===== src/rtl/caliptra_apb_init_pkg.sv =====
// Shared types and defaults for the Caliptra APB initiator.
package caliptra_apb_init_pkg;

   // Native APB data width used for the buffered response record.
   localparam int APB_DATA_W = 32;

   // Default ACCESS-phase cycle limit before a transfer is abandoned.
   localparam int TIMEOUT_CYC_DFLT = 1024;

   // Default protection attributes driven on PPROT.
   localparam logic [2:0] PPROT_DFLT_VAL = 3'b000;

   // Width of the debug transfer/error counters.
   localparam int CNT_W = 16;

   typedef enum logic [1:0] {
      IDLE   = 2'd0,
      SETUP  = 2'd1,
      ACCESS = 2'd2,
      RESP   = 2'd3
   } apb_init_state_e;

   // Response held for the host until it is accepted.
   typedef struct packed {
      logic [APB_DATA_W-1:0] rdata;
      logic                  err;
      logic                  timeout;
   } apb_init_rsp_t;

   // Increment that sticks at all-ones instead of wrapping.
   function automatic logic [CNT_W-1:0] sat_inc(input logic [CNT_W-1:0] value,
                                               input logic             inc);
      logic [CNT_W-1:0] result;
      result = value;
      if (inc && (value != {CNT_W{1'b1}})) begin
         result = value + 1'b1;
      end
      return result;
   endfunction

endpackage


===== src/rtl/caliptra_apb_initiator.sv =====
// APB requester bridging a single-outstanding host request channel onto the
// Caliptra APB responder port, with an access timeout and debug counters.
module caliptra_apb_initiator
   import caliptra_apb_init_pkg::*;
#(
   parameter int         ADDR_W      = 32,
   parameter int         DATA_W      = APB_DATA_W,
   parameter int         USER_W      = 32,
   parameter int         TIMEOUT_CYC = TIMEOUT_CYC_DFLT,
   parameter logic [2:0] PPROT_DFLT  = PPROT_DFLT_VAL
) (
   input  logic              core_clk,
   input  logic              core_rst,

   input  logic              req_valid,
   output logic              req_ready,
   input  logic              req_write,
   input  logic [ADDR_W-1:0] req_addr,
   input  logic [DATA_W-1:0] req_wdata,
   input  logic [USER_W-1:0] req_user,

   output logic              rsp_valid,
   input  logic              rsp_ready,
   output logic [DATA_W-1:0] rsp_rdata,
   output logic              rsp_err,
   output logic              rsp_timeout,

   output logic [ADDR_W-1:0] PADDR,
   output logic              PSEL,
   output logic              PENABLE,
   output logic              PWRITE,
   output logic [DATA_W-1:0] PWDATA,
   output logic [2:0]        PPROT,
   output logic [USER_W-1:0] PAUSER,
   input  logic [DATA_W-1:0] PRDATA,
   input  logic              PREADY,
   input  logic              PSLVERR,

   output logic [CNT_W-1:0]  cnt_xfer,
   output logic [CNT_W-1:0]  cnt_err
);

   // Last ACCESS cycle index; the counter starts at zero on the first ACCESS cycle.
   localparam logic [15:0] TO_LAST = 16'(TIMEOUT_CYC - 1);

   apb_init_state_e state;
   apb_init_state_e state_next;
   apb_init_rsp_t   rsp_q;
   logic [15:0]     to_cnt;
   logic            to_hit;
   logic            req_fire;
   logic            rsp_fire;

   assign PPROT       = PPROT_DFLT;
   assign rsp_rdata   = DATA_W'(rsp_q.rdata);
   assign rsp_err     = rsp_q.err;
   assign rsp_timeout = rsp_q.timeout;

   assign to_hit   = (to_cnt == TO_LAST);
   assign req_fire = req_valid && req_ready;
   assign rsp_fire = rsp_valid && rsp_ready;

   // State register; reset abandons any transfer in flight without a response.
   always_ff @(posedge core_clk) begin
      if (core_rst) begin
         state <= IDLE;
      end else begin
         state <= state_next;
      end
   end

   // Next-state selection and APB/host handshake decode from the current state.
   always_comb begin
      state_next = state;
      req_ready  = 1'b0;
      rsp_valid  = 1'b0;
      PSEL       = 1'b0;
      PENABLE    = 1'b0;
      case (state)
         IDLE: begin
            req_ready = !core_rst;
            if (req_valid && !core_rst) begin
               state_next = SETUP;
            end
         end
         SETUP: begin
            PSEL       = 1'b1;
            state_next = ACCESS;
         end
         ACCESS: begin
            PSEL    = 1'b1;
            PENABLE = 1'b1;
            if (PREADY || to_hit) begin
               state_next = RESP;
            end
         end
         RESP: begin
            rsp_valid = 1'b1;
            if (rsp_ready) begin
               state_next = IDLE;
            end
         end
         default: begin
            state_next = IDLE;
         end
      endcase
   end

   // APB address/control/data flops; loaded only on acceptance so they stay stable
   // through SETUP and ACCESS and keep their last value afterwards.
   always_ff @(posedge core_clk) begin
      if (core_rst) begin
         PADDR  <= '0;
         PWRITE <= 1'b0;
         PWDATA <= '0;
         PAUSER <= '0;
      end else if (req_fire) begin
         PADDR  <= req_addr;
         PWRITE <= req_write;
         PWDATA <= req_wdata;
         PAUSER <= req_user;
      end
   end

   // ACCESS-phase cycle counter; cleared in every other state so each transfer starts fresh.
   always_ff @(posedge core_clk) begin
      if (core_rst) begin
         to_cnt <= '0;
      end else if (state == ACCESS) begin
         to_cnt <= to_cnt + 16'd1;
      end else begin
         to_cnt <= '0;
      end
   end

   // Response capture at the end of ACCESS; PREADY takes priority over the timeout.
   always_ff @(posedge core_clk) begin
      if (core_rst) begin
         rsp_q <= '0;
      end else if (state == ACCESS) begin
         if (PREADY) begin
            rsp_q.rdata   <= PWRITE ? '0 : APB_DATA_W'(PRDATA);
            rsp_q.err     <= PSLVERR;
            rsp_q.timeout <= 1'b0;
         end else if (to_hit) begin
            rsp_q.rdata   <= '0;
            rsp_q.err     <= 1'b1;
            rsp_q.timeout <= 1'b1;
         end
      end
   end

   // Saturating debug counters, bumped when the host takes the response.
   always_ff @(posedge core_clk) begin
      if (core_rst) begin
         cnt_xfer <= '0;
         cnt_err  <= '0;
      end else if (rsp_fire) begin
         cnt_xfer <= sat_inc(cnt_xfer, 1'b1);
         cnt_err  <= sat_inc(cnt_err, rsp_q.err);
      end
   end

endmodule


===== config.mk =====
export PLATFORM = asap7
export DESIGN_NAME = caliptra_apb_initiator
export DESIGN_NICKNAME = d
export VERILOG_FILES = /design/src/rtl/caliptra_apb_init_pkg.sv /design/src/rtl/caliptra_apb_initiator.sv
export SDC_FILE = /design/constraint.sdc
export NUM_CORES = 1
export LEC_CHECK = 0
export BUFFER_PORTS_ARGS = -buffer_cell BUFx2_ASAP7_75t_R
export CORE_MARGIN = 3
export CORE_UTILIZATION = 45
export CORNER = BC
export DETAILED_ROUTE_END_ITERATION = 6
export MAX_ROUTING_LAYER = M5
export PLACE_DENSITY = 0.8
export SLEW_MARGIN = 10
export SYNTH_ARGS = -nofsm -noshare
export SYNTH_HDL_FRONTEND = slang
export SYNTH_SLANG_ARGS = --single-unit

===== constraint.sdc =====
# times in ps, capacitances in fF
create_clock -name core_clk -period 400 [get_ports core_clk]
set_clock_uncertainty 20 [all_clocks]
set_input_delay 40 -clock core_clk [delete_from_list [all_inputs] [get_ports core_clk]]
set_output_delay 40 -clock core_clk [all_outputs]
set_load 2 [all_outputs]

* Word-level counts from Yosys, hierarchy flattened
Cells that the tools add are included.
** Word-level totals
- Register bits :: 181
- Latch bits :: 0
- Memory bits (writable) :: 0
- Bits in read-only memories :: 0
- Input port bits :: 135
- Output and inout port bits :: 170
- Word-level logic and storage cells :: 49
- Memories :: 0
** Operators by class
- Add/sub/neg operators :: 3
- Multipliers :: 0
- Divide/modulo/power cells :: 0
- $lt $le $gt $ge :: 0
- Equality and inequality tests :: 9
- Shift-type cells :: 0
- Muxes and demuxes :: 11
- Bitwise operators :: 1
- Reduce and logical (&&, ||, !) cells :: 14
** Operator list (number)
- 2-to-1 mux 34 bit :: 2
- adder 16 x 1 -> 16 bit, second input constant :: 3
- 2-to-1 mux 32 bit :: 1
- inequality test 16 bit, second input constant :: 2
- equality test 16 x 10 -> 1 bit, second input constant :: 1
- one-hot mux 2 bit (4 select lines) :: 1
- 2-to-1 mux 2 bit :: 3
- inequality test 2 bit, second input constant :: 3
- AND reduction 2 bit :: 3
- equality test 2 bit, second input constant :: 2
- logical AND 1 bit :: 4
- 2-to-1 mux 1 bit :: 4
- OR reduction 2 bit :: 2
- AND reduction 3 bit :: 1
- equality test 2 x 1 -> 1 bit, second input constant :: 1
- logical NOT 2 bit :: 1
- nonzero test 2 bit :: 1
- logical NOT 1 bit :: 1
- logical OR 1 bit :: 1
- inverter 1 bit :: 1

* Depth between registers and ports, before layout
Gate-level depths: netlist of the first run.
- Depth in word-level cells :: 4
- Gate-level depth with buffers :: 9
- Depth with buffers taken out :: 6

* Least setup slack after synthesis of the first run
OpenSTA, ideal clock, no wires.
- Path kind :: flip-flop to flip-flop
- Start :: register to_cnt[0]
- End :: register to_cnt[15]
- Arrival time :: 197.7 ps
- Path slack :: 167.3 ps
- Cell stages (with the launch flop) :: 7
- Path buffers :: 1
- Period minus slack after synthesis :: 232.7 ps
- Cells stage by stage :: DFFHQNx1 > OR4x1 > BUFx2 > OR3x1 > OR5x1 > XOR2x2 > AND2x2
** Between the ends
- Word-level cells in the longest chain between the ends :: 1
** RTL lines
- start, declared :: RTL line caliptra_apb_initiator.sv:49 : logic [15:0] to_cnt;
- start signal, assigned :: RTL line caliptra_apb_initiator.sv:130 : to_cnt <= to_cnt + 16'd1;
- adder 16 x 1 -> 16 bit :: RTL line caliptra_apb_initiator.sv:130
Every way passes these cells.
A chain may end at the register's enable or synchronous reset.

* Worst setup path in the final report of the first run
- Start :: register state[1]
- End :: output PENABLE
** Between the ends
- Word-level cells in the longest chain between the ends :: 2
** RTL lines
- start, declared :: RTL line caliptra_apb_initiator.sv:46 : apb_init_state_e state;
- start signal, assigned :: RTL line caliptra_apb_initiator.sv:68 : state <= state_next;
- equality test 2 bit :: RTL line caliptra_apb_initiator.sv:79 : case (state)
- 2-to-1 mux 1 bit :: RTL line caliptra_apb_initiator.sv:79
- end, declared :: RTL line caliptra_apb_initiator.sv:30 : output logic PENABLE,
Every way passes these cells.

==> results of run 1 <==
## logic make-up (layout without fill, tap and decap cells)
family	after synthesis	after routing
AOI/OAI and AO/OA	303	303
buffers and inverters	231	909
DFF	181	181
and+or+nand+nor	160	160
xor gates and xnor gates	10	10
other	1	3
## metrics by stage
| stage | setup WS, ps | total power (W) | cell area (um^2) | utilization |
|---|---|---|---|---|
| final | 119 | 0.00187 | 172 | 0.693 |
| after floorplan | 167 | 0.00103 | 114 | - |
| after global placement | 138 | 0.00115 | 136 | 0.548 |
| after global routing | 109 | 0.00192 | 172 | 0.693 |
| after CTS | 120 | 0.00183 | 162 | 0.652 |
| after detailed placement | 136 | 0.00115 | 136 | 0.548 |
## synth_stat cells, drive strengths merged (4+ instances only)
cell / count / area [um^2]
NOR2: 9 / 0.787
XNOR2: 6 / 0.962
NAND2: 54 / 4.72
BUF: 61 / 4.55
OR3: 18 / 1.60
OAI21: 109 / 12.7
AOI211: 4 / 0.700
AO21: 39 / 3.41
OA21: 100 / 10.2
INV: 170 / 7.44
OR4: 11 / 1.15
DFFHQN: 181 / 52.8
AOI21: 36 / 4.20
OR5: 11 / 1.30
AND3: 25 / 2.19
OA211: 13 / 1.52
OR2: 11 / 0.991
AND2: 14 / 1.22
AND4: 6 / 0.612
XOR2: 4 / 0.642
## critical path: cells and delay by family, from the launching register on
family | cells | cell delay [ps]
buf+inv | 2 | 46
flops | 1 | 48
simple gates | 1 | 51
## routing by layer
layer	up-vias	part of all wire	routed length (um)	global-route usage
M1	4203	-	-	-
M7	-	0	0	-
M5	0	0.043	168	0.0293
M4	137	0.18	689	0.0713
M6	0	0	0	-
M3	834	0.45	1760	0.162
M2	5463	0.33	1270	0.173
## final timing paths
check	endpoint	slack [ps]	cells after the start
setup / recovery	PENABLE	119	3
hold / removal	PAUSER[6]	3	5
setup reg to reg	rsp_rdata[30]	127	7
hold reg to reg	cnt_err[15]	19	1
## where the power goes
part | internal, W | switching, W
Sequential | 0.000761 | 0.0000463
Combinational | 0.000248 | 0.000199
Clock | 0.000290 | 0.000328
## what timing repair did
action,CTS,global route
endpoints found under the setup margin,0,0
hold endpoints to repair,138,53
hold buffers,258,139
## flip-flops by register name, summed over array words and instances (netlist names)
| register | flops |
|---|---|
| cnt_xfer | 16 |
| state | 2 |
| to_cnt | 16 |
| cnt_err | 16 |
| rsp_timeout | 1 |
| rsp_rdata | 32 |
| PWRITE | 1 |
| rsp_err | 1 |
| PAUSER | 32 |
| PWDATA | 32 |
| PADDR | 32 |
## final cells by class
| type | instances | area [um^2] |
|---|---|---|
| fillers | 1076 | 76.3 |
| inverters | 170 | 7.44 |
| multi-input cells | 473 | 49.5 |
| clock inverters | 14 | 3.59 |
| tie cells | 3 | 0.131 |
| well taps | 116 | 3.38 |
| clock buffers | 18 | 3.60 |
| repair buffers | 707 | 51.9 |
| flip-flops and latches | 181 | 52.8 |
==> flow_metrics.tcl, run 1 <==
set metrics [dict create \
    maxCapViolations 0 \
    path_class "reg2out" \
    post-route-min-period_ps 281 \
    vdd.ir_drop.worst_mv 4.54 \
    finalHoldViolations 0 \
    wl_per_cell_um 2.31 \
    end_kind "output pin" \
    drt-initial-drc-count 219 \
    cp_data_required_time_ps 340 \
    crit_arrival_ps 221 \
    die_h_um 21.9 \
    ys_seq_area_frac 0.462 \
    slew_headroom 0.0275 \
    final_cell_mix "BUFx2, DFFHQNx1, INVx1" \
    final_layout_size_suffix_gt1_frac 0.570 \
    htree_levels 4 \
    core_um2 249 \
    yosysUniqueCellTypes 30 \
    grt_max_degree 84 \
    fin_crit_sh 0.702 \
    viasPerCell 6.32 \
    slowest_delay_ps 51 \
    netlist_area_um2 114 \
    clkTransAtPathRegs_ps 22 \
    io_pins 305 \
    layout.cells.non_filler 1682 \
    initial_core_util 0.460 \
    synth-async-reset-ratio 0 \
    cts.repair.resized 0 \
    synthFlopType "DFFHQNx1" \
    yosysWarnings 1 \
    cts.sinks 181 \
    tritoncts "built" \
    syn_inst 886 \
    hold_path_class "in2reg" \
    grt_pass1_wl_mm 5.38 \
    synth_area_per_cell_um2 0.129 \
    finalNetCount 1688 \
    grt_pass1_vias 9341 \
    drc 0 \
    insertion_delay_ps 64 \
    whs_ps 2.70 \
    gp_congestion 0.572 \
    rsz0062_at_grt "false" \
    fp.dieW_um 21.9 \
    dr.pass1.iters 4 \
    layout_commonest_cell "BUFx2" \
    portBuffers 301 \
    antenna_cells 0 \
    ant_nets 0 \
    dp_cells 1253 \
    pwr_density_cell_mw_per_mm2 10900 \
    synthXorXnorAreaFrac 0.0140 \
    max_freq_mhz 3560 \
    worst_pin_slew_ps 311 \
    synth_comb_area_leader "compound AO/OA/AOI/OAI gates" \
    cts_max_path_buffers 2 \
    tns_ps 0 \
    die-area_um2 481 \
    critPathSlowestCell "AND2x2" \
    synth_compound_area_frac 0.290 \
    clockRootBuffer "BUFx4" \
    cp-startpoint "state[1]" \
    hp-start "req_user[6]" \
    status "finished clean" \
    synth_fa_ha_area_frac 0 \
    rr_startpoint "state[1]" \
    area_delta_synth_final_pct 50.8 \
    crit_fanout 38 \
    finalMaxSlewViolations 0 \
    synth_seq_cells 181 \
    grt_util_all_layers 0.115 \
    finalSetupViolCount 0 \
    leakagePower_nw 102 \
    dp_hpwl_mm 2.50 \
    via_count 10600 \
    cts_setup_buffers 0 \
    overflow 0 \
    drt_wl_total_mm 3.89 \
    worstPathCellList "INVx1 -> AND2x2 -> BUFx2" \
    cts_made_buffers 17 \
    startpoint_type "flop" \
    synth-simple-area-share 0.129 \
    placementRows 58 \
]
Power figures use the tool's default switching activity.
==> run 2, diff against run 1 <==
==> constraint.sdc (replaced) <==
# times in ps, capacitances in fF
create_clock -name core_clk -period 290 [get_ports core_clk]
set_clock_uncertainty 20 [all_clocks]
set_input_delay 29 -clock core_clk [delete_from_list [all_inputs] [get_ports core_clk]]
set_output_delay 29 -clock core_clk [all_outputs]
set_load 2 [all_outputs]
==> flow_metrics.tcl, run 2 (same netlist as run 1, synthesis figures left out) <==
set metrics [dict create \
    finalMaxSlewViolations 0 \
    power_frac_seq 0.426 \
    area_delta_synth_final_pct 59.5 \
    grt_max_degree 71 \
    cts_setup_buffers 0 \
    placementRows 58 \
    status "finished clean" \
    maxCapViolations 0 \
    pwr_density_cell_mw_per_mm2 14400 \
    io_pins 305 \
    worstHoldPathCells 5 \
    cp_data_required_time_ps 241 \
    finalHoldViolations 0 \
    ff2ff_path_depth 6 \
    layout.cells.non_filler 1818 \
    cts.hold.buffers_added 261 \
    wl_per_cell_um 2.36 \
    finalNetCount 1824 \
    antenna_cells 0 \
    gp_congestion 0.579 \
    viasPerCell 6.31 \
    die_h_um 21.9 \
    dp_cells 1259 \
    wl_m4_um 718 \
    final_cell_mix "BUFx2, DFFHQNx1, INVx1" \
    swShare 0.302 \
    hold_path_class "in2reg" \
    tritoncts "built" \
    layout_commonest_cell "BUFx2" \
    htree_levels 4 \
    portBuffers 301 \
    wl_m2_mm 1.37 \
    drc 0 \
    worstPathCellList "INVx1 -> AND2x2 -> BUFx3 -> BUFx2" \
    crit_fanout 37 \
    initial_core_util 0.460 \
    insertion_delay_ps 64 \
    cts_max_path_buffers 2 \
    core_um2 249 \
    die-area_um2 481 \
    worst_pin_slew_ps 238 \
    ant_nets 0 \
    clkTransAtPathRegs_ps 16 \
    path_buf_inv 3 \
    leakagePower_nw 109 \
    dr.pass1.iters 4 \
    grt_pass1_wl_mm 5.34 \
    grt_pass1_vias 9267 \
    fp.dieW_um 21.9 \
    intPower_w 0.00183 \
    end_kind "output pin" \
    path_depth 4 \
    whs_ps 0.998 \
    slowest_delay_ps 49 \
    vdd.ir_drop.worst_mv 6.55 \
    combPwrFrac 0.250 \
    dp_hpwl_mm 2.50 \
    cp_top_family "buffers and inverters" \
    power.share.clock 0.323 \
    max_freq_mhz 3660 \
    via_count 11500 \
    drt-initial-drc-count 213 \
    path_class "reg2out" \
    netSwitchingPower_w 0.000792 \
    tns_ps 0 \
    post-route-min-period_ps 273 \
    cts_made_buffers 17 \
    final_util 0.733 \
    fillers 972 \
    final_layout_size_suffix_gt1_frac 0.605 \
    m3_length_mm 2.00 \
    clockRootBuffer "BUFx4" \
    finalSetupViolCount 0 \
    critPathSlowestCell "DFFHQNx1" \
    overflow 0 \
    crit_arrival_ps 224 \
    rsz0062_at_grt "false" \
    cts.repair.resized 0 \
    grt_util_all_layers 0.114 \
    fin_crit_sh 0.942 \
    startpoint_type "flop" \
    cts.sinks 181 \
    drt_wl_total_mm 4.29 \
    slew_headroom 0.258 \
]
==> run 2: cell types whose count changed in the layout (fill, tap and decap cells not counted), sizes merged <==
cell,before,now
CKINVDC,9,7
BUF,725,862
INV,175,176
==> run 2: tightest hold or removal path, cell delays in order <==
cell	delay, ps
BUFx2	11
BUFx2	15
AND2x2	16
OAI21x1	16
AOI21x1	9
==> run 2: per-stage QoR <==
step / setup slack [ps] / instance area (um^2) / power (W)
after global placement: 51.4 / 137 / 0.00158
final: 16.7 / 182 / 0.00262
after global routing: 10.4 / 182 / 0.00268
after CTS: 25.0 / 163 / 0.00252
after detailed placement: 49.5 / 137 / 0.00158
after floorplan: 57.3 / 114 / 0.00142
==> run 2: path summary, 6_finish.rpt <==
kind                    start           to  slack (ps)
setup / recovery     state[1]      PENABLE          17
hold / removal      rsp_ready  cnt_xfer[0]           1
setup reg to reg     state[0]    PADDR[29]          42
hold reg to reg   cnt_err[15]  cnt_err[15]          19
==> run 2: area by class of cell <==
class | count | area [um^2] | share of cell area
multi-input cells | 473 | 49.5 | 0.272
well taps | 116 | 3.38 | 0.0186
repair buffers | 843 | 62.1 | 0.341
flip-flops and latches | 181 | 52.8 | 0.290
tie cells | 3 | 0.131 | 0.000720
clock inverters | 13 | 2.96 | 0.0162
clock buffers | 19 | 3.88 | 0.0213
inverters | 170 | 7.44 | 0.0408
==> run 2: routing by layer <==
| layer | vias to the layer above | share of wire | GRT usage |
|---|---|---|---|
| M5 | 0 | 0.046 | 0.0302 |
| M4 | 136 | 0.17 | 0.0770 |
| M2 | 5943 | 0.32 | 0.168 |
| M7 | - | 0 | - |
| M3 | 926 | 0.47 | 0.159 |
| M1 | 4475 | - | - |
| M6 | 0 | 0 | - |
==> run 2: power by group through the flow <==
stage | clock, W | sequential [W] | combinational [W]
floorplan | 0 | 0.00113 | 0.000288
detailed placement | 0 | 0.00114 | 0.000443
global placement | 0 | 0.00114 | 0.000440
CTS | 0.000853 | 0.00111 | 0.000557
global route | 0.000876 | 0.00112 | 0.000682
finish | 0.000849 | 0.00112 | 0.000657
